## config.mk

```make
export PLATFORM = asap7
export DESIGN_NAME = rotary_position_tracker
export DESIGN_NICKNAME = d
export VERILOG_FILES = /design/src/rtl/rotary_position_tracker.sv
export SDC_FILE = /design/constraint.sdc
export NUM_CORES = 1
export LEC_CHECK = 0
export ABC_CLOCK_PERIOD_IN_PS = 550
export BUFFER_PORTS_ARGS = -buffer_cell BUFx2_ASAP7_75t_R
export CAP_MARGIN = 20
export CORE_MARGIN = 1
export CORE_UTILIZATION = 50
export CORNER = BC
export DETAILED_ROUTE_END_ITERATION = 8
export GPL_ROUTABILITY_DRIVEN = 0
export GPL_TIMING_DRIVEN = 0
export PLACE_DENSITY = 0.73
export REMOVE_ABC_BUFFERS = 1
export SLEW_MARGIN = 10
export SYNTH_ARGS = -nofsm -noshare
export SYNTH_HDL_FRONTEND = slang
export SYNTH_SLANG_ARGS = --single-unit
```

## constraint.sdc

```tcl
# times in ps, capacitances in fF
create_clock -name clk -period 550 [get_ports clk]
set_clock_uncertainty 5 [all_clocks]
set_input_delay 27.5 -clock clk [delete_from_list [all_inputs] [get_ports clk]]
set_output_delay 27.5 -clock clk [all_outputs]
set_load 0.5 [all_outputs]
```

## src/rtl/rotary_position_tracker.sv

```systemverilog
// Turns encoder step pulses into a bounded, optionally wrapping position with
// speed-based acceleration, and publishes every position change as a valid/ready event.
module rotary_position_tracker #(
  parameter int WIDTH       = 8,
  parameter int MIN_VAL     = 0,
  parameter int MAX_VAL     = 99,
  parameter int INIT_VAL    = 0,
  parameter int WRAP        = 1,
  parameter int FAST_WINDOW = 2500000,
  parameter int FAST_THRESH = 3,
  parameter int FAST_STEP   = 5
) (
  input  logic             clk,
  input  logic             rst_n,
  input  logic             enable,
  input  logic             step_right,
  input  logic             step_left,
  input  logic             load,
  input  logic [WIDTH-1:0] load_val,
  output logic [WIDTH-1:0] position,
  output logic             changed,
  output logic             accel,
  output logic             evt_valid,
  output logic             evt_dir,
  output logic [WIDTH-1:0] evt_pos,
  input  logic             evt_ready,
  output logic             evt_overrun
);

  localparam int GW = $clog2(FAST_WINDOW + 1);
  localparam int SW = $clog2(FAST_THRESH + 1);
  localparam logic [GW-1:0]    GAP_MAX    = GW'(FAST_WINDOW);
  localparam logic [SW-1:0]    STREAK_MAX = SW'(FAST_THRESH);
  localparam logic [WIDTH:0]   MIN_X      = (WIDTH+1)'(MIN_VAL);
  localparam logic [WIDTH:0]   MAX_X      = (WIDTH+1)'(MAX_VAL);
  localparam logic [WIDTH:0]   ONE_X      = (WIDTH+1)'(1);
  localparam logic [WIDTH:0]   FSTEP_X    = (WIDTH+1)'(FAST_STEP);
  localparam logic [WIDTH-1:0] POS_INIT   = WIDTH'(INIT_VAL);

  typedef enum logic {SLOW = 1'b0, FAST = 1'b1} state_t;

  state_t state_q, state_d;
  logic [WIDTH-1:0] pos_q, pos_d, next_pos;
  logic [WIDTH-1:0] evt_pos_q, evt_pos_d;
  logic [GW-1:0]    gap_q, gap_d;
  logic [SW-1:0]    streak_q, streak_d;
  logic             changed_q, changed_d;
  logic             last_dir_q, last_dir_d;
  logic             evt_valid_q, evt_valid_d;
  logic             evt_dir_q, evt_dir_d;
  logic             evt_overrun_q, evt_overrun_d;
  logic             post, post_dir;
  logic             step_take, same_dir, cont;
  logic [WIDTH:0]   step_size;

  function automatic logic [WIDTH-1:0] clamp_load(input logic [WIDTH-1:0] v);
    logic [WIDTH:0] vx;
    vx = {1'b0, v};
    if (vx < MIN_X) vx = MIN_X;
    else if (vx > MAX_X) vx = MAX_X;
    return vx[WIDTH-1:0];
  endfunction

  function automatic logic [WIDTH-1:0] move_right(input logic [WIDTH-1:0] pos,
                                                  input logic [WIDTH:0] s);
    logic [WIDTH:0] sum;
    sum = {1'b0, pos} + s;
    if (sum > MAX_X) begin
      if (WRAP != 0) sum = MIN_X + (sum - MAX_X - ONE_X);
      else           sum = MAX_X;
    end
    return sum[WIDTH-1:0];
  endfunction

  function automatic logic [WIDTH-1:0] move_left(input logic [WIDTH-1:0] pos,
                                                 input logic [WIDTH:0] s);
    logic [WIDTH:0] res;
    if ({1'b0, pos} < MIN_X + s) begin
      if (WRAP != 0) res = MAX_X - (MIN_X + s - {1'b0, pos} - ONE_X);
      else           res = MIN_X;
    end else begin
      res = {1'b0, pos} - s;
    end
    return res[WIDTH-1:0];
  endfunction

  // A load in the same cycle swallows the step entirely.
  assign step_take = enable && (step_right ^ step_left) && !load;
  assign same_dir  = (step_right == last_dir_q);
  assign cont      = same_dir && (gap_q < GAP_MAX);
  assign step_size = ((state_q == FAST) && cont) ? FSTEP_X : ONE_X;

  always_comb begin
    pos_d         = pos_q;
    changed_d     = 1'b0;
    last_dir_d    = last_dir_q;
    gap_d         = gap_q;
    streak_d      = streak_q;
    evt_valid_d   = evt_valid_q;
    evt_dir_d     = evt_dir_q;
    evt_pos_d     = evt_pos_q;
    evt_overrun_d = evt_overrun_q;
    next_pos      = pos_q;
    post          = 1'b0;
    post_dir      = last_dir_q;

    if (step_take)            gap_d = '0;
    else if (gap_q < GAP_MAX) gap_d = gap_q + GW'(1);

    if (load || !enable) streak_d = '0;
    else if (step_take)  streak_d = !cont ? SW'(1) :
                                    (streak_q < STREAK_MAX) ? streak_q + SW'(1) : STREAK_MAX;

    if (load) begin
      next_pos = clamp_load(load_val);
    end else if (step_take) begin
      next_pos   = step_right ? move_right(pos_q, step_size) : move_left(pos_q, step_size);
      last_dir_d = step_right;
      post_dir   = step_right;
    end

    if (next_pos != pos_q) begin
      pos_d     = next_pos;
      changed_d = 1'b1;
      post      = 1'b1;
    end

    // A fresh event in the consume cycle keeps evt_valid high with the new payload.
    if (evt_valid_q && evt_ready) evt_valid_d = 1'b0;
    if (post) begin
      if (evt_valid_q && !evt_ready) evt_overrun_d = 1'b1;
      evt_valid_d = 1'b1;
      evt_dir_d   = post_dir;
      evt_pos_d   = next_pos;
    end
  end

  always_comb begin
    state_d = state_q;
    if (!enable || load) begin
      state_d = SLOW;
    end else begin
      case (state_q)
        SLOW:    if (step_take && (streak_d == STREAK_MAX)) state_d = FAST;
        FAST:    if ((gap_q >= GAP_MAX) || (step_take && !same_dir)) state_d = SLOW;
        default: state_d = SLOW;
      endcase
    end
  end

  always_ff @(posedge clk) begin
    if (!rst_n) state_q <= SLOW;
    else        state_q <= state_d;
  end

  always_ff @(posedge clk) begin
    if (!rst_n) begin
      pos_q         <= POS_INIT;
      changed_q     <= 1'b0;
      last_dir_q    <= 1'b0;
      gap_q         <= '0;
      streak_q      <= '0;
      evt_valid_q   <= 1'b0;
      evt_dir_q     <= 1'b0;
      evt_pos_q     <= '0;
      evt_overrun_q <= 1'b0;
    end else begin
      pos_q         <= pos_d;
      changed_q     <= changed_d;
      last_dir_q    <= last_dir_d;
      gap_q         <= gap_d;
      streak_q      <= streak_d;
      evt_valid_q   <= evt_valid_d;
      evt_dir_q     <= evt_dir_d;
      evt_pos_q     <= evt_pos_d;
      evt_overrun_q <= evt_overrun_d;
    end
  end

  assign position    = pos_q;
  assign changed     = changed_q;
  assign accel       = (state_q == FAST);
  assign evt_valid   = evt_valid_q;
  assign evt_dir     = evt_dir_q;
  assign evt_pos     = evt_pos_q;
  assign evt_overrun = evt_overrun_q;

endmodule

```

=== Word-level counts from Yosys, hierarchy flattened ===
Cells that the tools add are included.

* Word-level logic and storage cells: 68
* Register bits: 46
* Input port bits: 15

* Add/subtract/negate cells: 9
* Reductions and logical operators: 18
* $lt $le $gt $ge: 6
* Eq/ne operators: 3
* Muxes and demuxes: 19
* Bitwise operators: 3

{| class="wikitable"
|+ Operators by type and width
! operator !! count
|-
| $mux W8 || 6
|-
| $add A22 B1 Y22 const B || 1
|-
| $ge A22 B22 Y1 const B || 1
|-
| $lt A22 B22 Y1 const B || 1
|-
| $sub A8 B1 Y8 const B || 2
|-
| $add A8 B3 Y9 || 1
|-
| $gt A9 B7 Y1 const B || 1
|-
| $gt A8 B7 Y1 const B || 1
|-
| $logic_and A1 B1 Y1 || 8
|-
| $lt A8 B3 Y1 || 1
|-
| $mux W2 || 4
|-
| $ne A8 B8 Y1 || 1
|-
| $sub A3 B8 Y8 || 1
|-
| $sub A7 B8 Y8 const A || 1
|-
| $sub A8 B3 Y8 || 1
|-
| $sub A8 B7 Y8 const B || 1
|-
| $mux W1 || 7
|-
| $logic_not A1 Y1 || 4
|-
| $reduce_or A2 Y1 || 2
|-
| $mux W3 || 1
|-
| $add A2 B1 Y2 const B || 1
|-
| $eq A2 B2 Y1 const B || 1
|-
| $logic_or A1 B1 Y1 || 2
|-
| $lt A2 B2 Y1 const B || 1
|-
| 6 further kinds || 7
|}

=== Depth between registers and ports, before layout ===
Gate-level depths: netlist of run 1.

* Depth in word-level cells: 14
* Mapped depth: 16
* Mapped depth without buffers: 14

=== Worst setup path after synthesis of run 1 ===
OpenSTA, ideal clock, no wires.

* Path kind: reg-to-reg
* Start point: register gap_q[5]
* End point: register evt_valid_q (netlist: evt_valid)
* Cell stages (with the launch flop): 16
* Arrival time: 416.4 ps
* Required time: 529.9 ps
* Library setup time: 15.1 ps
* Buffers on the path: 1
* Slack: 113.5 ps
* Cells stage by stage: DFFHQNx1 -> AO211x2 -> AO21x1 -> AO21x1 -> AOI21x1 -> BUFx2 -> OR3x1 -> INVx1 -> FAx1 -> NOR3x1 -> OA211x2 -> AO21x1 -> AO32x1 -> OR3x2 -> NAND3x2 -> OA21x2

* Longest elaborated chain between the ends: 14
* Elaborated cells between the ends (all ways): 22

{| class="wikitable"
|+ RTL lines
! element !! line !! RTL
|-
| start: declaration || 45 || <nowiki>logic [GW-1:0] gap_q, gap_d;</nowiki>
|-
| start signal: assignment || 171 || <nowiki>gap_q <= gap_d;</nowiki>
|-
| $lt A22 B22 Y1 (*) || 90 || <nowiki>assign cont = same_dir && (gap_q < GAP_MAX);</nowiki>
|-
| $logic_and A1 B1 Y1 (*) || 90 ||
|-
| $logic_and A1 B1 Y1 (*) || 91 || <nowiki>assign step_size = ((state_q == FAST) && cont) ? FSTEP_X : ONE_X;</nowiki>
|-
| $mux W3 (*) || 91 ||
|-
| $sub A3 B8 Y8 or $add A8 B3 Y9 (tied branches) || 79, 67 ||
|-
| $sub A8 B1 Y8 or $sub A8 B7 Y8 (tied branches) || 79, 69 ||
|-
| $sub A7 B8 Y8 or $sub A8 B1 Y8 (tied branches) || 79, 69 ||
|-
| $mux W8, on equally long branches || 78, 68 ||
|-
| $mux W8 (*) || 117 || <nowiki>next_pos = step_right ? move_right(pos_q, step_size) : move_left(pos_q, step_size);</nowiki>
|-
| $mux W8 (*) || 116 || <nowiki>end else if (step_take) begin</nowiki>
|-
| $mux W8 (*) || 114 || <nowiki>if (load) begin</nowiki>
|-
| $ne A8 B8 Y1 (*) || 122 || <nowiki>if (next_pos != pos_q) begin</nowiki>
|-
| $mux W1 (*) || 122 ||
|-
| $mux W1 or $reduce_bool A2 Y1 (tied branches) || n/a ||
|-
| end signal: assignment || 173 || <nowiki>evt_valid_q <= evt_valid_d;</nowiki>
|-
| end: declaration || 49 || <nowiki>logic evt_valid_q, evt_valid_d;</nowiki>
|}

Every way passes the cells marked *; elsewhere a longest branch is shown, timed or not.
A chain may end at the register's enable or synchronous reset.

=== Worst setup path in the final report of run 1 ===
* Start point: register gap_q[7]
* End point: register evt_valid_q (netlist: evt_valid)

The elaborated chain is that of the path after synthesis.

==> summary.md, run 1 <==
| Metric | Value |
|---|---|
| Lkg Pwr | 0.02592 uW |
| ANT cells | 0 |
| Ys async rst share | 0 |
| Fin. Hold Viols | 0 |
| Worst-Margin Slew | 119.9 ps |
| Critical-path cell list | AO211x2, AO21x1, AO21x1, AOI21x1, OR3x1, INVx1, FAx1, NOR3x1, OA211x2, AO21x1, AO32x1, OR3x2, NAND3x2, OA21x2 |
| DP Wirelength | 499.3 um |
| Max_slew headroom | 0.6253 |
| Syn Area/Cell | 0.1236 um2 |
| Slowest cell on crit path | FAx1 |
| WL/cell | 1.726 um |
| GRT Max-Usage Layer | M2 |
| Reg power frac | 0.429 |
| Postcts setup bufs | 0 |
| DP Worst Slack | 72.57 ps |
| Fmax | 2083 MHz |
| Via/cell ratio | 6.997 |
| Post-synthesis sequential area ratio | 0.2784 |
| CP max FO | 14 |
| CTS clock-pin slew for the worst setup and hold paths | 29 ps |
| Die Y-Extent | 10.92 um |
| TritonCTS buffer count | 5 |
| Critical path's most frequent cell | AO21x1 |
| Register bit total from synthesis | 38 |
| CTS tree | built |
| Post-CTS Resized | 0 |
| DRT iter0 DRCs | 109 |
| Netlist cell types | 39 |
| Synth top area share | 0.2784 |
| Area leader, netlist | DFFHQNx1 |
| RSZ-0062 raised after global routing | no |
| Hold_sp | evt_ready |
| M3 Resource Use GR | 0.1357 |
| Vias in the first global route | 2614 |
| NetSw | 75.00 uW |
| Logic pwr share | 0.232 |
| Clk buf depth | 2 |
| YS warnings | 1 |
| Critical path's top delay family | compound AO/OA/AOI/OAI gates |
| Synthesis-to-layout area growth | 7.474% |
| Hold Crit Class | in2reg |
| Post-CTS Hold Buffers | 0 |
| Share of cells above drive strength 1 | 0.3563 |
| Period utilization | 0.8729 |
| Status | complete, no violations |
| First-pass GRT wire length | 1156 um |
| Drt drc | 0 |
| CTS root buffer | BUFx2 |
| Largest net degree at the start of global routing | 23 |
| Crit path largest cell delay | 102 ps |
| Peak supply drop | 1904 uV |
| Crit Path Category | reg2reg |
| R2R Path Start | gap_q[7] |
| CP endpoint kind | flip-flop |
| Nets | 350 |
| Worst reg-to-reg setup slack | 70 ps |
| Final WL | 687 um |
| GR Util M4 | 0.02825 |
| Final Critical Period | 480.1 ps |
| Final max-slew violation count | 0 |
| Startpoint types | flip-flop |
| Pwr/cell area | 6247 nW/um2 |
| Synth Flop Type | DFFHQNx1 |
| Sw frac | 0.2807 |
| Setup_tns | 0 ps |
| M2 global-route usage | 0.1742 |
| Worst-Skew Late Latency | 40 ps |
| Vias | 2785 |
| Worst Path Required | 577 ps |
| Initial Util | 0.5202 |
| Top post-synthesis cells by area | DFFHQNx1 (28%), BUFx2 (4.4%), OA211x2 (4.4%) |
| Overflow left after global routing | 0 |
| Critical path arrival | 507 ps |
| Internal power | 192.2 uW |
| DRT Pass-1 Iters | 4 |
| Maxcap violations | 0 |
| Final core occ | 0.5591 |
| Setup Viol. Count Final | 0 |
| Core Area | 76.52 um2 |
| H-tree levels | 2 |
| IO buf count | 35 |
| Clock power share | 0.339 |
| Most frequent cell after synthesis | DFFHQNx1 |
| Crit path buffers/inverters | 1 |
| Worst Slack Setup Final | 69.90 ps |
| Placement Rows | 32 |
| Total track usage | 0.07176 |
| # clock sinks | 38 |
| Die area | 119.3 um2 |
| Mapped cell area | 39.80 um2 |
| Crit path launch | gap_q[7] |
| DRT antenna net count | 0 |
| Die width | 10.92 um |
| Post-Synthesis Cells | 322 |
| Top post-synthesis cells by count | DFFHQNx1 (38), INVx1 (31), BUFx2 (24) |
| Top Ports | 36 |
[flip-flops by register name, indices dropped and copies added (netlist names)]
signal,flops
position,8
streak_q,2
evt_valid,1
accel,1
evt_dir,1
last_dir_q,1
gap_q,22
evt_overrun,1
changed,1
[kinds of logic after synthesis]
kind of cell	after synthesis	synth area share
flip-flops	38	0.2784
buffers and inverters	63	0.1007
XOR/XNOR	18	0.07289
AO/OA/AOI/OAI	89	0.2696
adder cells (fa/ha/maj)	2	0.01026
AND/OR/NAND/NOR	112	0.2681
[layout make-up]
class | instances | area, um2
clock buffer | 8 | 1.152
fill | 407 | 33.74
inverter | 32 | 1.414
multi-input combinational | 221 | 24.71
sequential | 38 | 11.08
tap | 64 | 1.866
timing repair buffer | 35 | 2.552
[layout by cell type (no fill, tap or decap), drive strengths merged, types with 7 or more instances in the layout]
| master | instances |
|---|---|
| BUF | 43 |
| AO21 | 18 |
| OR4 | 9 |
| INV | 32 |
| NAND2 | 16 |
| XOR2 | 8 |
| AND2 | 12 |
| OAI21 | 13 |
| OA21 | 12 |
| XNOR2 | 10 |
| AND3 | 19 |
| OR3 | 19 |
| NOR2 | 10 |
| AOI211 | 7 |
| AOI21 | 8 |
| OR2 | 12 |
| OA211 | 15 |
| DFFHQN | 38 |
[power groups by stage]
| stage | Clock, uW | Sequential, uW | Combinational, uW |
|---|---|---|---|
| finish | 90.5 | 115 | 62.0 |
| global route | 94.3 | 115 | 64.9 |
| CTS | 91.2 | 115 | 62.1 |
| detailed placement | 0 | 119 | 61.8 |
| global placement | 0 | 119 | 61.5 |
| floorplan | 0 | 118 | 47.7 |
[metal layers]
metal	vias to the layer above	share of wire	wire, um
M1	1136	-	-
M2	1522	0.43	295
M3	113	0.47	325
M4	14	0.083	57
M5	0	0.012	8
M6	0	0	0
M7	-	0	0
[tightest hold or removal path: stages]
cell	delay, ps
BUFx2	10
NOR2x1	7
OA21x2	16
[stage by stage]
stage	hold WS, ps	instance area, um2	instances	power (uW)
6_report	2.755	42.78	398	267.2
5_1_grt	0.9063	42.78	398	274.4
4_1_cts	1.862	42.78	398	267.9
3_5_place_dp	33.79	41.63	390	180.6
3_3_place_gp	33.18	41.63	390	180.3
2_1_floorplan	21.96	37.21	291	165.6
[worst paths after layout]
path | cells past startpoint | to
max | 14 | evt_valid
min | 3 | evt_valid
min reg2reg | 1 | gap_q[21]
max reg2reg | 14 | evt_valid
(Power assumes the default switching activity.)
==> run 2: changes to the inputs <==
CORE_UTILIZATION = 59   (was 50)
PLACE_DENSITY = 0.83   (was 0.73)
==> summary.md, run 2 (synthesized netlist as in run 1, its figures left out) <==
| Metric | Value |
|---|---|
| # clock sinks | 38 |
| Sw frac | 0.3319 |
| Hold Crit Class | in2reg |
| First-pass GRT wire length | 1145 um |
| Vias in the first global route | 2703 |
| DRT antenna net count | 0 |
| Reg with most FFs | gap_q |
| TritonCTS buffer count | 5 |
| Setup Viol. Count Final | 0 |
| Clock power share | 0.239 |
| Total track usage | 0.08400 |
| DRT Pass-1 Iters | 2 |
| WL/cell | 1.711 um |
| Die Y-Extent | 10.21 um |
| Final core occ | 0.6377 |
| Period utilization | 0.8747 |
| Startpoint types | flip-flop |
| Fmax | 2079 MHz |
| Worst-Margin Slew | 117.0 ps |
| Peak supply drop | 1228 uV |
| Die area | 104.3 um2 |
| Final WL | 674 um |
| Reg power frac | 0.494 |
| Fin. Hold Viols | 0 |
| Die width | 10.21 um |
| Max_slew headroom | 0.6344 |
| Area of the multi-input gates | 24.71 um2 |
| Clk buf depth | 2 |
| Setup_tns | 0 ps |
| Commonest non-fill, non-tap cell in the layout | BUFx2 |
| Placement Rows | 30 |
| DP Wirelength | 502.1 um |
| CP endpoint kind | flip-flop |
| Critical path arrival | 508 ps |
| CTS clock-pin slew for the worst setup and hold paths | 30 ps |
| Maxcap violations | 0 |
| Max FFs per register | 22 |
| Largest net degree at the start of global routing | 23 |
| Internal power | 155.2 uW |
| DRT iter0 DRCs | 54 |
| R2r worst-path depth | 14 |
| H-tree levels | 2 |
| Post-CTS Resized | 0 |
| FF+latch area | 11.08 um2 |
| IO buf count | 35 |
| Post-CTS Hold Buffers | 0 |
| Commonest cells after routing, fill and taps aside | BUFx2 (40), DFFHQNx1 (38), INVx1 (31) |
| Pwr/cell area | 5517 nW/um2 |
| Vias | 2835 |
| NetSw | 77.13 uW |
| Synthesis-to-layout area growth | 5.825% |
| Core Area | 66.05 um2 |
| RSZ-0062 raised after global routing | no |
| Share of cells above drive strength 1 | 0.3563 |
| CTS tree | built |
| CP max FO | 14 |
| Final Critical Period | 481.1 ps |
| ANT cells | 0 |
| Nets | 350 |
| Worst Path Required | 577 ps |
| Postcts setup bufs | 0 |
| Initial Util | 0.6026 |
| Status | complete, no violations |
| Crit Path Category | reg2reg |
| CTS root buffer | BUFx2 |
| Overflow left after global routing | 0 |
| Via/cell ratio | 7.195 |
| Lkg Pwr | 0.02533 uW |
| Filler instances | 352 |
| Total power | 232.4 uW |
| Worst-Skew Late Latency | 41 ps |
| Logic pwr share | 0.267 |
| Final max-slew violation count | 0 |
| Drt drc | 0 |
| WHS Path Cells | 3 |
| Top Ports | 36 |
## run 2: cell types whose count changed in the layout (fill, tap and decap cells not counted)
cell | previous run | this run
BUFx12 | 1 | 0
INVx3 | 0 | 2
BUFx4f | 1 | 0
INVx5 | 0 | 1
BUFx24 | 1 | 0
## run 2: area by class of cell
class / instances / share of cell area
timing repair buffer: 35 / 0.06057
tap: 60 / 0.04154
inverter: 32 / 0.03358
sequential: 38 / 0.2631
clock buffer: 5 / 0.008654
clock inverter: 3 / 0.005884
multi-input combinational: 221 / 0.5867
## run 2: critical path, cell delays in order, from the launching register on
cell	delay (ps)
DFFHQNx1	53
AO211x2	27
AO21x1	14
AO21x1	14
AOI21x1	27
OR3x1	37
INVx1	15
FAx1	101
NOR3x1	28
OA211x2	35
AO21x1	17
AO32x1	27
OR3x2	32
NAND3x2	17
OA21x2	20
## run 2: metrics by stage
| step | hold slack (ps) | worst slack [ps] | area, um2 | cells |
|---|---|---|---|---|
| after floorplan | 21.96 | 105.9 | 37.21 | 291 |
| after global placement | 33.00 | 73.92 | 41.51 | 386 |
| after detailed placement | 33.05 | 71.12 | 41.51 | 386 |
| after CTS | 0.9914 | 71.03 | 42.12 | 394 |
| after global routing | 0.7625 | 51.66 | 42.12 | 394 |
| final | 1.663 | 68.94 | 42.12 | 394 |
## run 2: worst paths after layout
path / startpoint / slack (ps) / to
max: gap_q[5] / 69 / evt_valid
min: evt_ready / 2 / evt_valid
max reg2reg: gap_q[5] / 69 / evt_valid
min reg2reg: gap_q[21] / 34 / gap_q[21]
## run 2: power groups by stage
stage / clock, uW / sequential [uW] / combinational (uW)
3_5_place_dp: 0 / 119 / 61.8
4_1_cts: 56.3 / 115 / 62.0
3_3_place_gp: 0 / 119 / 61.3
6_report: 55.6 / 115 / 62.0
2_1_floorplan: 0 / 118 / 47.7
5_1_grt: 59.6 / 115 / 64.7
## run 2: layer usage
metal  track usage  routed length (um)  up-vias
M2          0.1932                 252     1526
M1               -                   -     1137
M7               0                   0        -
M4         0.03285                  84       14
M3          0.1636                 322      158
M5         0.01960                  15        0
M6               0                   0        0
==> run 3: changes to the inputs <==
CORE_ASPECT_RATIO = 1.1   (was default)
CORE_UTILIZATION = 36   (was 59)
PLACE_DENSITY = 0.56   (was 0.83)
==> summary.md, run 3 (synthesized netlist as in run 1, its figures left out) <==
| Metric | Value |
|---|---|
| Status | complete, no violations |
| Critical path arrival | 515 ps |
| Overflow left after global routing | 0 |
| RSZ-0062 raised after global routing | no |
| Peak supply drop | 1441 uV |
| Critical-path cell list | AO211x2, AO21x1, AO21x1, AOI21x1, OR3x1, INVx1, FAx1, NOR3x1, OA211x2, AO21x1, AO32x1, OR3x2, NAND3x2, OA21x2 |
| Max_slew headroom | 0.6185 |
| Setup Viol. Count Final | 0 |
| Pwr/cell area | 5888 nW/um2 |
| Critical path's top delay family | compound AO/OA/AOI/OAI gates |
| Via/cell ratio | 6.655 |
| Die area | 156.7 um2 |
| Startpoint types | flip-flop |
| Nets | 350 |
| Commonest cells after routing, fill and taps aside | DFFHQNx1 (38), BUFx2 (36), INVx1 (31) |
| CTS clock-pin slew for the worst setup and hold paths | 18 ps |
| Crit Path Category | reg2reg |
| WL/cell | 1.732 um |
| Die width | 12.03 um |
| Hold_sp | evt_ready |
| Drt drc | 0 |
| M4 routed WL | 53 um |
| Worst-Skew Late Latency | 41 ps |
| Setup_tns | 0 ps |
| Hold WS | 1.242 ps |
| # clock sinks | 38 |
| DRT Pass-1 Iters | 4 |
| Worst-Margin Slew | 122.1 ps |
| Initial Util | 0.3689 |
| TritonCTS buffer count | 5 |
| Share of cells above drive strength 1 | 0.3563 |
| Die Y-Extent | 13.03 um |
| Placement Rows | 40 |
| Design area | 43.03 um2 |
| Final WL | 717 um |
| H-tree levels | 2 |
| Vias in the first global route | 2570 |
| Post-CTS Hold Buffers | 0 |
| Crit path buffers/inverters | 1 |
| DRT antenna net count | 0 |
| Synthesis-to-layout area growth | 8.096% |
| DRT iter0 DRCs | 78 |
| CTS tree | built |
| Fin. Hold Viols | 0 |
| DP Wirelength | 531.5 um |
| Placed cell areas | 42.09 um2 |
| Lkg Pwr | 0.02567 uW |
| ANT cells | 0 |
| Hold Crit Class | in2reg |
| Slowest cell on crit path | FAx1 |
| Largest net degree at the start of global routing | 23 |
| Core Area | 107.9 um2 |
| Max FFs per register | 22 |
| Commonest non-fill, non-tap cell in the layout | DFFHQNx1 |
| First-pass GRT wire length | 1185 um |
| R2R Path Start | gap_q[5] |
| IO buf count | 35 |
| Maxcap violations | 0 |
| Top Ports | 36 |
| Worst Path Required | 580 ps |
| Total track usage | 0.05662 |
| Critical path's most frequent cell | AO21x1 |
| Vias | 2755 |
| M3 wire length | 330 um |
| CP max FO | 14 |
| Clk buf depth | 2 |
| Crit path largest cell delay | 105 ps |
| CTS root buffer | BUFx4 |
| M2 WL | 318 um |
| Post-CTS Resized | 0 |
| CP endpoint kind | flip-flop |
| Final Critical Period | 484.7 ps |
| Final max-slew violation count | 0 |
| Reg with most FFs | gap_q |
| Fmax | 2063 MHz |
| Postcts setup bufs | 0 |
| Period utilization | 0.8812 |
| Crit path launch | gap_q[5] |
run 3: layout make-up:
class	count	area, um2
well taps	80	2.333
inverters	32	1.414
multi-input cells	221	24.71
flip-flops and latches	38	11.08
clock buffers	8	0.9331
repair buffers	35	2.552
fillers	553	64.87
run 3: path summary, 6_finish.rpt:
check / end / cells after the start / slack, ps
hold reg to reg: gap_q[21] / 1 / 33
setup reg to reg: evt_valid / 14 / 65
setup / recovery: evt_valid / 14 / 65
hold / removal: evt_valid / 3 / 1
run 3: layer usage:
layer | global-route usage | vias up | part of all wire
M1 | - | 1137 | -
M6 | 0 | 0 | 0
M4 | 0.02012 | 16 | 0.074
M5 | 0.01260 | 0 | 0.020
M2 | 0.1356 | 1505 | 0.44
M3 | 0.1079 | 97 | 0.46
M7 | 0 | - | 0
run 3: power breakdown:
| group | switching, uW | total (uW) | internal [uW] |
|---|---|---|---|
| logic | 30.8 | 62.1 | 31.3 |
| registers | 7.11 | 115 | 108 |
| clock network | 35.3 | 76.0 | 40.7 |
| total | 73.2 | 253 | 180 |
run 3: stage by stage:
step           instances    util  setup WS, ps  total power [uW]
2_1_floorplan        291       -         105.9             165.6
3_3_place_gp         406  0.3901         63.10             181.0
3_5_place_dp         406  0.3901         61.53             181.2
4_1_cts              414  0.3988         65.56             254.7
5_1_grt              414  0.3988         49.96             260.5
6_report             414  0.3988         65.34             253.3
run 3: tightest hold or removal path: stages:
cell and delay (ps):
BUFx2 10, NOR2x1 7, OA21x2 16
